--- config.mk ---
export PLATFORM = ihp-sg13g2
export DESIGN_NAME = interrupt_service_control
export DESIGN_NICKNAME = d
export VERILOG_FILES = /design/src/rtl/pic_pkg.sv /design/src/rtl/isr_highest_finder.sv /design/src/rtl/interrupt_service_control.sv
export SDC_FILE = /design/constraint.sdc
export NUM_CORES = 1
export LEC_CHECK = 0
export BUFFER_PORTS_ARGS = -buffer_cell sg13g2_buf_2
export CORE_MARGIN = 24
export CORE_UTILIZATION = 52
export CTS_BUF_LIST = sg13g2_buf_4 sg13g2_buf_8
export DETAILED_ROUTE_END_ITERATION = 8
export PLACE_DENSITY_LB_ADDON = 0.1
export SETUP_SLACK_MARGIN = 0.4
export SLEW_MARGIN = 15
export SYNTH_ARGS = -nofsm -noshare
export SYNTH_HDL_FRONTEND = slang
export SYNTH_SLANG_ARGS = --single-unit
--- constraint.sdc ---
create_clock -name clk -period 1.5 [get_ports clk]
set_input_delay 0.3 -clock clk [delete_from_list [all_inputs] [get_ports clk]]
set_output_delay 0.3 -clock clk [all_outputs]
set_load 0.005 [all_outputs]
--- src/rtl/pic_pkg.sv ---
// Shared definitions for the 8259-style interrupt service path: OCW2 opcodes,
// acknowledge FSM encoding and small level helpers.
package pic_pkg;

  localparam int NUM_IR = 8;

  // OCW2 {R,SL,EOI}
  localparam logic [2:0] EOI_NONSPEC     = 3'b001;
  localparam logic [2:0] EOI_SPEC        = 3'b011;
  localparam logic [2:0] EOI_ROT_NONSPEC = 3'b101;
  localparam logic [2:0] EOI_ROT_SPEC    = 3'b111;
  localparam logic [2:0] SET_PRIO        = 3'b110;
  localparam logic [2:0] ROT_AEOI_SET    = 3'b100;
  localparam logic [2:0] ROT_AEOI_CLR    = 3'b000;
  localparam logic [2:0] EOI_NOP         = 3'b010;

  typedef logic [1:0] state_t;
  localparam state_t ST_IDLE    = 2'd0;
  localparam state_t ST_PENDING = 2'd1;
  localparam state_t ST_ACK1    = 2'd2;

  localparam logic [2:0] SPURIOUS_LEVEL = 3'd7;

  // Lowest set bit wins; the resolver only ever presents one-hot values.
  function automatic logic [2:0] onehot_to_level(input logic [NUM_IR-1:0] v);
    logic [2:0] lvl;
    lvl = '0;
    for (int i = NUM_IR - 1; i >= 0; i--) begin
      if (v[i]) lvl = 3'(i);
    end
    return lvl;
  endfunction

  function automatic logic [2:0] next_level(input logic [2:0] lvl);
    return lvl + 3'd1;
  endfunction

endpackage

--- src/rtl/isr_highest_finder.sv ---
// Rotation-aware search for the highest-priority in-service level; priority
// starts at `rotate` and descends upward modulo 8.
module isr_highest_finder
  import pic_pkg::*;
(
  input  logic [NUM_IR-1:0] isr,
  input  logic [2:0]        rotate,
  output logic [2:0]        level,
  output logic              found
);

  logic [2:0] idx;

  // Walk from lowest to highest priority so the last hit is the winner.
  always_comb begin
    level = '0;
    found = 1'b0;
    idx   = '0;
    for (int i = NUM_IR - 1; i >= 0; i--) begin
      idx = rotate + 3'(i);
      if (isr[idx]) begin
        level = idx;
        found = 1'b1;
      end
    end
  end

endmodule

--- src/rtl/interrupt_service_control.sv ---
// INT/INTA sequencing, ISR ownership and OCW2 EOI/rotate handling for an
// 8259-style controller. Auto-EOI support is built only when AUTO_EOI_EN is defined.
module interrupt_service_control
  import pic_pkg::*;
#(
  parameter int NUM_IR     = pic_pkg::NUM_IR,
  parameter int VEC_BASE_W = 5
) (
  input  logic                  clk,
  input  logic                  reset,
  input  logic [NUM_IR-1:0]     interrupt_vector,
  input  logic                  inta_pulse,
  input  logic [VEC_BASE_W-1:0] vector_base,
  input  logic                  eoi_valid,
  input  logic [2:0]            eoi_op,
  input  logic [2:0]            eoi_level,
  input  logic                  aeoi_mode,
  output logic                  int_out,
  output logic [NUM_IR-1:0]     isr,
  output logic [2:0]            priority_rotate,
  output logic [NUM_IR-1:0]     clear_irr,
  output logic [VEC_BASE_W+2:0] data_out,
  output logic                  data_out_valid
);

  state_t      state;
  logic [2:0]  ack_level;

  logic [2:0]  fnd_level;
  logic        fnd_found;

  logic [NUM_IR-1:0] isr_clr;
  logic [NUM_IR-1:0] isr_set;
  logic [NUM_IR-1:0] isr_nxt;
  logic              eoi_rot_we;
  logic [2:0]        eoi_rot_val;
  logic              aeoi_rot_we;
  logic [2:0]        rot_nxt;

  logic ack1_fire;
  logic pend_fire;

  assign pend_fire = (state == ST_PENDING) && inta_pulse;
  assign ack1_fire = (state == ST_ACK1) && inta_pulse;

  isr_highest_finder u_finder (
    .isr    (isr),
    .rotate (priority_rotate),
    .level  (fnd_level),
    .found  (fnd_found)
  );

`ifdef AUTO_EOI_EN
  logic              rotate_in_aeoi;
  logic [NUM_IR-1:0] ack_vec;
`else
  logic unused_aeoi;
  assign unused_aeoi = aeoi_mode;
`endif

  // EOI decode: clear mask and explicit rotation request.
  always_comb begin
    isr_clr     = '0;
    eoi_rot_we  = 1'b0;
    eoi_rot_val = priority_rotate;
    if (eoi_valid) begin
      case (eoi_op)
        EOI_NONSPEC: begin
          if (fnd_found) isr_clr[fnd_level] = 1'b1;
        end
        EOI_ROT_NONSPEC: begin
          if (fnd_found) begin
            isr_clr[fnd_level] = 1'b1;
            eoi_rot_we         = 1'b1;
            eoi_rot_val        = next_level(fnd_level);
          end
        end
        EOI_SPEC: isr_clr[eoi_level] = 1'b1;
        EOI_ROT_SPEC: begin
          isr_clr[eoi_level] = 1'b1;
          eoi_rot_we         = 1'b1;
          eoi_rot_val        = next_level(eoi_level);
        end
        SET_PRIO: begin
          eoi_rot_we  = 1'b1;
          eoi_rot_val = next_level(eoi_level);
        end
        default: ;
      endcase
    end
  end

  always_comb begin
    aeoi_rot_we = 1'b0;
    isr_set     = pend_fire ? interrupt_vector : '0;
`ifdef AUTO_EOI_EN
    // A spurious acknowledge set no bit, so it has nothing to clear or rotate past.
    if (ack1_fire && aeoi_mode && (ack_vec != '0)) begin
      aeoi_rot_we = rotate_in_aeoi;
    end
`endif
  end

  always_comb begin
    isr_nxt = isr & ~isr_clr;
`ifdef AUTO_EOI_EN
    if (ack1_fire && aeoi_mode) isr_nxt = isr_nxt & ~ack_vec;
`endif
    // Clear before set: an INTA re-setting a just-EOI'd bit keeps it.
    isr_nxt = isr_nxt | isr_set;

    if (eoi_rot_we)       rot_nxt = eoi_rot_val;
    else if (aeoi_rot_we) rot_nxt = next_level(ack_level);
    else                  rot_nxt = priority_rotate;
  end

  always_ff @(posedge clk or posedge reset) begin
    if (reset) begin
      state           <= ST_IDLE;
      int_out         <= 1'b0;
      ack_level       <= '0;
      isr             <= '0;
      priority_rotate <= '0;
      clear_irr       <= '0;
      data_out        <= '0;
      data_out_valid  <= 1'b0;
    end else begin
      clear_irr       <= '0;
      data_out_valid  <= 1'b0;
      isr             <= isr_nxt;
      priority_rotate <= rot_nxt;
      case (state)
        ST_IDLE: begin
          if (interrupt_vector != '0) begin
            state   <= ST_PENDING;
            int_out <= 1'b1;
          end
        end
        ST_PENDING: begin
          if (inta_pulse) begin
            state     <= ST_ACK1;
            int_out   <= 1'b0;
            clear_irr <= interrupt_vector;
            ack_level <= (interrupt_vector != '0) ? onehot_to_level(interrupt_vector)
                                                  : SPURIOUS_LEVEL;
          end
        end
        ST_ACK1: begin
          if (inta_pulse) begin
            state          <= ST_IDLE;
            data_out       <= {vector_base, ack_level};
            data_out_valid <= 1'b1;
          end
        end
        default: state <= ST_IDLE;
      endcase
    end
  end

`ifdef AUTO_EOI_EN
  always_ff @(posedge clk or posedge reset) begin
    if (reset) begin
      rotate_in_aeoi <= 1'b0;
      ack_vec        <= '0;
    end else begin
      if (pend_fire) ack_vec <= interrupt_vector;
      if (eoi_valid && (eoi_op == ROT_AEOI_SET)) rotate_in_aeoi <= 1'b1;
      if (eoi_valid && (eoi_op == ROT_AEOI_CLR)) rotate_in_aeoi <= 1'b0;
    end
  end
`endif

endmodule
Word-level counts from Yosys, hierarchy flattened
Cells that the tools add are included.
{"block": "word_totals", "reg_bits": 34, "ram_bits": 0, "output_inout_bits": 29, "latch_bits": 0, "mem_bits_ro": 0, "memories": 0, "in_bits": 24}
{"block": "classes", "mux": 67, "bitwise_logic": 3, "multipliers": 0, "div_mod_pow": 0, "n_reduce_logical": 15, "magnitude_cmp": 12, "shifts": 0, "addsub": 9, "eq_ne": 11}
{"operator": "2-to-1 mux 3 bit", "n": 20}
{"operator": "less-than comparator 3 x 4 -> 1 bit (second input constant)", "n": 10}
{"operator": "2-to-1 mux 8 bit", "n": 5}
{"operator": "binary-select mux 1 bit (select 3 bit)", "n": 8}
{"operator": "2-to-1 mux 1 bit", "n": 24}
{"operator": "case mux 8 bit (2 select lines)", "n": 1}
{"operator": "adder 3 bit (second input constant)", "n": 4}
{"operator": "adder 3 x 1 -> 3 bit (second input constant)", "n": 3}
{"operator": "== test 3 bit (second input constant)", "n": 3}
{"operator": "bitwise AND 8 bit", "n": 1}
{"operator": "!= test 2 bit (second input constant)", "n": 4}
{"operator": "inverter 8 bit", "n": 1}
{"operator": "OR 8 bit", "n": 1}
{"operator": "nonzero test 8 bit", "n": 1}
{"operator": "adder 3 x 2 -> 3 bit (second input constant)", "n": 2}
{"operator": "demux 1 bit (select 3 bit)", "n": 2}
{"operator": ">= comparator 3 x 1 -> 1 bit (second input constant)", "n": 2}
{"operator": "2-to-1 mux 2 bit", "n": 3}
{"operator": "case mux 2 bit (3 select lines)", "n": 1}
{"operator": "case mux 3 bit (2 select lines)", "n": 1}
{"operator": "AND reduction 3 bit", "n": 2}
{"operator": "OR reduction 2 bit", "n": 3}
{"operator": "case mux 1 bit (2 select lines)", "n": 2}
{"operator": "AND reduction 2 bit", "n": 2}
{"operator": "8 further kinds", "n": 11}

Depth between registers and ports, before layout
Gate-level depths: netlist (run 1).
{"block": "logic_depth", "ltp_word": 21, "depth_mapped": 11}

Modules after synthesis
A second synthesis (run 1) with hierarchy kept.
{"block": "unflattened", "hier_cells": 283, "hier_area_um2": 4574.0}
{"mod": "interrupt_service_control", "seq_area_each_um2": 1665.6, "cells_per_inst": 151, "instances": 1, "area_each_um2": 2810.5}
{"mod": "isr_highest_finder", "seq_area_each_um2": 0.0, "cells_per_inst": 132, "instances": 1, "area_each_um2": 1763.5}

Worst setup path before layout (run 1)
Ideal clock, no wire load.
{"block": "synth_path", "path_kind": "register -> register", "from": "register priority_rotate[0]", "to": "register priority_rotate[2]", "path_stages_with_launch": 11, "n_path_buf": 2, "slack_ps": -182, "arrival_time_ps": 1559, "period_less_slack_ps": 1682, "cell_sequence": "dfrbpq_1 buf_8 buf_4 mux2_1 mux4_1 a221oi_1 nand2b_1 mux2_1 a221oi_1 xnor2_1 o21ai_1"}
{"block": "synth_between", "elab_chain_len": 16, "elab_cells_between_ends": 49}
{"element": "from (decl)", "line_no": "interrupt_service_control.sv:20", "text": "output logic [2:0] priority_rotate,"}
{"element": "from (signal assigned)", "line_no": "interrupt_service_control.sv:131", "text": "priority_rotate <= rot_nxt;"}
{"element": "adder 3 bit", "line_no": "isr_highest_finder.sv:20", "text": "idx = rotate + 3'(i);"}
{"element": "binary-select mux 1 bit (select 3 bit)", "line_no": "isr_highest_finder.sv:21", "text": "if (isr[idx]) begin"}
{"element": "2-to-1 mux 1 bit (implied by the code)", "line_no": "isr_highest_finder.sv:21"}
{"element": "2-to-1 mux 3 bit (8 in series)", "line_no": "isr_highest_finder.sv:21"}
{"element": "adder 3 x 1 -> 3 bit", "line_no": "pic_pkg.sv:35", "text": "return lvl + 3'd1;"}
{"element": "2-to-1 mux 3 bit", "line_no": "interrupt_service_control.sv:72", "text": "if (fnd_found) begin"}
{"element": "case mux 3 bit (2 select lines)", "line_no": "interrupt_service_control.sv:67", "text": "case (eoi_op)"}
{"element": "2-to-1 mux 3 bit", "line_no": "interrupt_service_control.sv:66", "text": "if (eoi_valid) begin"}
{"element": "2-to-1 mux 3 bit", "line_no": "interrupt_service_control.sv:112", "text": "if (eoi_rot_we) rot_nxt = eoi_rot_val;"}
Parallel ways exist; a longest one is shown, timed or not. The select of a mux whose other input is x is not followed.
A chain may end at the register's enable or synchronous reset.

Final worst setup path (run 1)
{"block": "layout_path", "from": "register priority_rotate[0]", "to": "register isr[1]"}
{"block": "layout_between", "elab_chain_len": 21, "elab_cells_between_ends": 50}
{"element": "adder 3 bit", "line_no": "isr_highest_finder.sv:20"}
{"element": "binary-select mux 1 bit (select 3 bit)", "line_no": "isr_highest_finder.sv:21"}
{"element": "2-to-1 mux 1 bit (implied by the code)", "line_no": "isr_highest_finder.sv:21"}
{"element": "2-to-1 mux 3 bit (8 in series)", "line_no": "isr_highest_finder.sv:21"}
{"element": "less-than comparator 3 x 4 -> 1 bit (implied by the code) or >= comparator 3 x 1 -> 1 bit (tied branches)", "line_no": "interrupt_service_control.sv:69, interrupt_service_control.sv:73"}
{"element": "logical AND 1 bit (implied by the code)", "line_no": "interrupt_service_control.sv:69, interrupt_service_control.sv:73"}
{"element": "2-to-1 mux 1 bit (implied by the code)", "line_no": "interrupt_service_control.sv:69, interrupt_service_control.sv:73"}
{"element": "demux 1 bit (select 3 bit)", "line_no": "interrupt_service_control.sv:69, interrupt_service_control.sv:73"}
{"element": "2-to-1 mux 8 bit (*)", "line_no": "interrupt_service_control.sv:69, interrupt_service_control.sv:72"}
{"element": "case mux 8 bit (2 select lines) (*)", "line_no": "interrupt_service_control.sv:67"}
{"element": "2-to-1 mux 8 bit (*)", "line_no": "interrupt_service_control.sv:66"}
{"element": "inverter 8 bit (*)", "line_no": "interrupt_service_control.sv:105", "text": "isr_nxt = isr & ~isr_clr;"}
{"element": "bitwise AND 8 bit (*)", "line_no": "interrupt_service_control.sv:105"}
{"element": "OR 8 bit (*)", "line_no": "interrupt_service_control.sv:110", "text": "isr_nxt = isr_nxt | isr_set;"}
{"element": "via isr_nxt[1]", "line_no": "interrupt_service_control.sv:34", "text": "logic [NUM_IR-1:0] isr_nxt;"}
{"element": "to (signal assigned)", "line_no": "interrupt_service_control.sv:130", "text": "isr <= isr_nxt;"}
{"element": "to (decl)", "line_no": "interrupt_service_control.sv:19", "text": "output logic [NUM_IR-1:0] isr,"}
Mark *: on every way through the listed nets, which the timed path passes. The rest lies on a longest branch. The select of a mux whose other input is x is not followed.

==> results of run 1 <==
## final timing paths
path	from	endpoint	depth (start not counted)
min reg2reg	state[1]	state[0]	1
max reg2reg	priority_rotate[0]	isr[1]	12
max in group asynchronous	reset	isr[7]	3
max	priority_rotate[0]	isr[1]	12
min in group asynchronous	reset	data_out[0]	2
min	interrupt_vector[7]	clear_irr[7]	2
## power breakdown
| group | internal [mW] | switching [mW] |
|---|---|---|
| registers | 1.57 | 0.116 |
| clock network | 0.232 | 0.223 |
| logic | 0.834 | 0.688 |
| total | 2.63 | 1.03 |
## worst max-delay path, delay by kind of cell (launching register included)
kind	cells	cell delay [ns]
buffers and inverters	3	0.34
and+or+nand+nor	3	0.33
DFF	1	0.25
xor gates and xnor gates	1	0.09
AOI/OAI and AO/OA	4	0.51
muxes	1	0.19
## final cells by class
type / instances / area [µm²]
multi-input cells: 213 / 2567
fillers: 407 / 2237
repair buffers: 152 / 1321
flip-flops and latches: 34 / 1671
clock buffers: 9 / 130.6
inverters: 17 / 94.35
clock inverters: 6 / 32.66
## per-layer routing
layer,track usage,part of all wire
Metal5,0,0
Metal2,0.1856,0.55
Metal3,0.1097,0.43
Metal4,0,0.023
## sequential cells by signal (all words and copies together) (netlist names)
signal           flops
ack_level            3
clear_irr            8
data_out             8
data_out_valid       1
int_out              1
isr                  8
priority_rotate      3
state                2
## cell usage in the layout, fill, tap and decap left out, drive strengths merged, types with 16 or more instances in the layout
cell    synthesis  layout
a21oi          19      19
buf            20     161
dfrbpq         34      34
inv            17      23
mux2           23      23
nand2          21      21
nor2           20      20
nor3           16      16
o21ai          23      23
## repair_timing
item / CTS / global route
endpoints found under the setup margin: 12 / 12
resized for setup: 15 / 14
setup buffers: 2 / 5
pin swaps: 17 / 8
gates cloned: 0 / 0
## cells by family (layout without fill, tap and decap cells)
kind of cell,count (synthesis),in the layout,share of synthesized area
AOI/OAI and AO/OA,61,61,0.1388
xor gates and xnor gates,5,5,0.01620
buffers and inverters,37,184,0.07045
DFF,34,34,0.3717
muxes,32,32,0.1696
and+or+nand+nor,115,115,0.2332
## metrics by stage
| step | hold WS [ns] | area, µm² | std cells | total power, mW |
|---|---|---|---|---|
| 2_1_floorplan | 0.2562 | 4523 | 284 | 2.565 |
| 3_3_place_gp | 0.2697 | 5481 | 409 | 3.074 |
| 3_5_place_dp | 0.2776 | 5481 | 409 | 3.106 |
| 4_1_cts | 0.2604 | 5741 | 426 | 3.628 |
| 5_1_grt | 0.2516 | 5817 | 431 | 3.867 |
| 6_report | 0.2672 | 5817 | 431 | 3.659 |
==> flow_summary_export.csv, run 1 <==
group,metric,value,unit
sta,worst-slew-pin-transition,0.2857,ns
cts,cts_made_buffers,9,
synthesis,area_of_the_mapped_netlist,4482,µm²
setup_path,cells_traversed_along_the_worst_timing_path,"buf_2 -> nand2_2 -> xnor2_1 -> buf_2 -> mux2_1 -> a22oi_1 -> o21ai_1 -> o21ai_1 -> nand2_2 -> buf_1 -> nor3_2 -> o21ai_1",
synthesis,synthTopCellsByCount,"sg13g2_dfrbpq_1, sg13g2_mux2_1, sg13g2_o21ai_1, sg13g2_nand2_1, sg13g2_nor2_1",
drt,detail_route.wirelength.metal2,5687,µm
drt,routed_wire_length_on_metal4,232,µm
power_and_ir_drop,total_leakage_power,170.3,nW
setup_path,critPathArrivalTime,1.91,ns
floorplan,ios,53,
global_route,grt_first_pass_wirelength,16100,µm
synthesis,synth-seq-area-share,0.3717,
sta,unrepaired_setup_endpoints_after_global_routing,"true",
outcome,run_status,"complete, but fails checks",
drt,detail_route.vias_per_cell,5.972,
global_route,pin_count_of_the_biggest_net_entering_global_routing,9,
global_route,grt_overflow_total,0,
cts,cts_sinks,34,
synthesis,yosysUniqueCellTypes,29,
drt,detail_route.wl_per_cell,23.91,µm
sta,report.final.slew_viol_count,0,
setup_path,reg2reg_slack,-0.31,ns
floorplan,fp.dieH,140.8,µm
final_layout,flow.area_growth_from_synthesis,29.80,%
drt,detail_route.wirelength,10310,µm
hold_path,timing.hold.worst.class,"in -> reg",
drt,detailedRoute.firstPassIterationCount,4,
setup_path,crit_required,1.60,ns
sta,min_period,1.815,ns
synthesis,cell_count_after_synthesis,284,
setup_path,crit_path_top_delay_cell,"sg13g2_o21ai_1",
cts,clk_root_buffer_cell,"sg13g2_buf_4",
sta,finalHoldViolations,0,
sta,pnr_worst_setup_slack,-0.3149,ns
sta,max_fanout_violation_count,0,
placed_design,portBuffers,51,
synthesis,synthFlopType,"sg13g2_dfrbpq_1",
global_route,grt_antenna_before_repair,0,
final_layout,antenna_cells,0,
synthesis,postSynthAreaPerCell,15.78,µm²
synthesis,synthesis.nets,308,
floorplan,die-width,140.8,µm
synthesis,postSynthRegisterBits,34,
cts,cts_hold_repair_buffers,0,
setup_path,setup.worst_path.start_class,"register",
drt,metal3WireLength,4385,µm
placed_design,gp_congestion,0.4961,
floorplan,start_util,0.5564,
cts,worstSkewPairLatency,0.22,ns
floorplan,placement_rows,23,
cts,tritoncts,"done",
global_route,number_of_global_route_vias_before_repair,2600,
cts,cts.path.max_buffers,2,
final_layout,fin_util,0.7222,
power_and_ir_drop,power.ir.vdd_worst,3.878,mV
final_layout,drive_above_1_share,0.2459,
sta,setup_viol_count_final,11,
cts,ctsHtreeMaxLevel,3,
sta,max_slew_margin_vs_limit,0.8861,
synthesis,yosysWarningCount,1,
outcome,failed_checks,"setup timing",
cts,clkTransAtPathRegs,0.04,ns
final_layout,final_nets,451,
setup_path,crit_path_end_kind,"register",
sta,fin_crit_sh,1.210,
synthesis,synth_top_area_cell,"sg13g2_dfrbpq_1",
synthesis,synthMostInstantiatedCell,"sg13g2_dfrbpq_1",
setup_path,worstPathMaxFanout,8,
floorplan,design.die.area,19830,µm²
drt,remaining_drc_errors,0,
sta,final.setup_skew,0.003865,ns
global_route,grt.total_usage,0.07164,
drt,via_count,2574,
floorplan,tap-cell-count,0,
power_and_ir_drop,pwr_density_cell,629.0,nW/µm²
drt,drt-initial-drc-count,192,
placed_design,detailedPlace.worstSlack,-0.3025,ns
flow_run,maxCapViolCount,0,
sta,clock.fmax,551.0,MHz
setup_path,path_class,"reg -> reg",
setup_path,worst_path_largest_cell_delay,0.26,ns
setup_path,critical_path.most_common_cell,"sg13g2_o21ai_1",
placed_design,dp_hpwl,8450,µm
floorplan,coreArea,8054,µm²
drt,count_of_nets_left_with_antenna_violations_after_detail_routing,0,
synthesis,synth.top_cell.area_share,0.3717,
synthesis,synth.top_cells.by_area,"sg13g2_dfrbpq_1, sg13g2_mux2_1, sg13g2_mux4_1",
sta,finalSetupTns,-2.962,ns
(Power assumes the default switching activity.)
==> run 2, diff against run 1 <==
--- a/config.mk
+++ b/config.mk
@@ -7,7 +7,7 @@
 export LEC_CHECK = 0
 export BUFFER_PORTS_ARGS = -buffer_cell sg13g2_buf_2
 export CORE_MARGIN = 24
-export CORE_UTILIZATION = 52
+export CORE_UTILIZATION = 62
 export CTS_BUF_LIST = sg13g2_buf_4 sg13g2_buf_8
 export DETAILED_ROUTE_END_ITERATION = 8
 export PLACE_DENSITY_LB_ADDON = 0.1
==> constraint.sdc (replaced) <==
create_clock -name clk -period 2.1 [get_ports clk]
set_input_delay 0.42 -clock clk [delete_from_list [all_inputs] [get_ports clk]]
set_output_delay 0.42 -clock clk [all_outputs]
set_load 0.005 [all_outputs]
==> flow_summary_export.csv, run 2 (synthesized netlist as in run 1, its figures left out) <==
group,metric,value,unit
drt,drt-initial-drc-count,310,
power_and_ir_drop,total_leakage_power,113.9,nW
floorplan,design.die.area,17690,µm²
global_route,grt_first_pass_wirelength,16570,µm
placed_design,placed_cell_area,4973,µm²
final_layout,layout_commonest_cell,"sg13g2_buf_2",
drt,count_of_nets_left_with_antenna_violations_after_detail_routing,0,
drt,detail_route.vias_per_cell,6.588,
cts,cts_made_buffers,9,
cts,clkTransAtPathRegs,0.04,ns
cts,cts.path.max_buffers,2,
final_layout,final_nets,411,
sta,setup_viol_count_final,0,
sta,clock.fmax,526.9,MHz
sta,max_fanout_violation_count,0,
hold_path,hold_path_startpoint,"state[1]",
floorplan,ios,53,
power_and_ir_drop,totalPowerFinal,2.620,mW
setup_path,reg2reg_slack,0.20,ns
drt,metal3WireLength,4505,µm
hold_path,timing.hold.worst.class,"reg -> reg",
drt,detail_route.wl_per_cell,27.65,µm
final_layout,post-route-cell-area,5608,µm²
sta,unrepaired_setup_endpoints_after_global_routing,"true",
final_layout,fill_cells,255,
global_route,number_of_global_route_vias_before_repair,2509,
sta,max_slew_margin_vs_limit,0.8940,
drt,detail_route.wirelength,10810,µm
floorplan,placement_rows,21,
setup_path,crit_required,2.21,ns
global_route,pin_count_of_the_biggest_net_entering_global_routing,9,
sta,finalHoldViolations,0,
drt,via_count,2576,
setup_path,critical_path.reg2reg.endpoint,"isr[0]",
sta,fin_crit_sh,0.9037,
floorplan,fp.dieH,133.0,µm
cts,clk_root_buffer_cell,"sg13g2_buf_4",
global_route,grt_overflow_total,0,
placed_design,dp_hpwl,7630,µm
drt,detailedRoute.firstPassIterationCount,4,
final_layout,flow.area_growth_from_synthesis,25.14,%
final_layout,final_cell_mix,"sg13g2_buf_2, sg13g2_buf_1, sg13g2_dfrbpq_1",
sta,worst-slew-pin-transition,0.2657,ns
sta,min_period,1.898,ns
final_layout,antenna_cells,0,
sta,report.final.slew_viol_count,0,
drt,remaining_drc_errors,0,
setup_path,crit_path_end_kind,"register",
setup_path,setup.worst_path.start_class,"register",
sta,finalSetupTns,0,ns
final_layout,drive_above_1_share,0.2685,
hold_path,timing.hold.worst_path_depth,1,
floorplan,die-width,133.0,µm
floorplan,start_util,0.6645,
drt,routed_wire_length_on_metal4,575,µm
setup_path,critPathArrivalTime,2.01,ns
power_and_ir_drop,power.ir.vdd_worst,3.237,mV
floorplan,coreArea,6744,µm²
cts,ctsHtreeMaxLevel,3,
power_and_ir_drop,pwr_density_cell,467.1,nW/µm²
setup_path,path_class,"reg -> reg",
sta,final.setup_skew,0.006066,ns
placed_design,gp_congestion,0.5057,
cts,worstSkewPairLatency,0.22,ns
global_route,grt_antenna_before_repair,0,
setup_path,worstPathMaxFanout,7,
placed_design,portBuffers,51,
setup_path,worstReg2RegStart,"isr[0]",
hold_path,hold-path-endpoint,"state[0]",
cts,cts_sinks,34,
outcome,run_status,"finished clean",
global_route,grt.total_usage,0.08253,
setup_path,ff2ff_path_depth,12,
flow_run,maxCapViolCount,0,
drt,detail_route.wirelength.metal2,5730,µm
cts,tritoncts,"done",
floorplan,tap-cell-count,0,
final_layout,largestRegisters,"clear_irr (8), data_out (8), isr (8)",
-- run 2: repair_timing --
item,CTS,global route
setup endpoints to repair,11,11
pin swaps,11,18
setup buffers,23,8
hold buffers,0,0
gates resized for setup,28,15
-- run 2: how the worst max path moves through the flow --
stage                  startpoint                 end  slack [ns]  cells after the start
2_1_floorplan  priority_rotate[0]  priority_rotate[2]        0.42                     10
3_3_place_gp   priority_rotate[0]              isr[0]        0.16                     10
3_5_place_dp   priority_rotate[0]  priority_rotate[2]        0.10                     10
4_1_cts        priority_rotate[0]  priority_rotate[2]        0.27                     11
5_1_grt        priority_rotate[0]              isr[0]        0.13                     11
6_report                   isr[0]              isr[0]        0.20                     12
-- run 2: area by class of cell --
cell class                 instances  area (µm²)  share of cell area
multi-input combinational        213        2589              0.4617
sequential                        34        1671              0.2980
timing repair buffer             112        1089              0.1941
clock buffer                       9       130.6             0.02329
inverter                          17       96.16             0.01715
clock inverter                     6       32.66            0.005823
-- run 2: worst max-delay path, cell delays in order, from the launching register on --
cell             delay [ns]
sg13g2_dfrbpq_1        0.24
sg13g2_buf_2           0.16
sg13g2_nor2b_2         0.14
sg13g2_buf_1           0.09
sg13g2_nor4_2          0.04
sg13g2_nor4_1          0.18
sg13g2_nor4_2          0.10
sg13g2_or3_1           0.17
sg13g2_a221oi_1        0.14
sg13g2_buf_2           0.14
sg13g2_nand3_1         0.12
sg13g2_or3_1           0.16
sg13g2_a21o_1          0.11
-- run 2: per-layer routing --
metal | up-vias | global-route usage | share of wire
Metal3 | 113 | 0.1226 | 0.42
Metal4 | 0 | 0.0005222 | 0.053
Metal1 | 1259 | - | -
Metal5 | - | 0 | 0
Metal2 | 1204 | 0.2183 | 0.53
-- run 2: per-stage QoR --
| stage | std cells | utilization | worst slack (ns) | hold WS, ns |
|---|---|---|---|---|
| 6_report | 391 | 0.8316 | 0.2022 | 0.2996 |
| 5_1_grt | 391 | 0.8316 | 0.1252 | 0.3154 |
| 4_1_cts | 383 | 0.8098 | 0.2653 | 0.2936 |
| 3_5_place_dp | 345 | 0.7374 | 0.1017 | 0.2827 |
| 3_3_place_gp | 345 | 0.7374 | 0.1561 | 0.2713 |
| 2_1_floorplan | 284 | - | 0.4180 | 0.2562 |
-- run 2: where the power goes --
part / internal, mW / switching [mW] / total [mW]
Combinational: 0.571 / 0.506 / 1.08
Sequential: 1.12 / 0.0985 / 1.22
Clock: 0.166 / 0.159 / 0.325
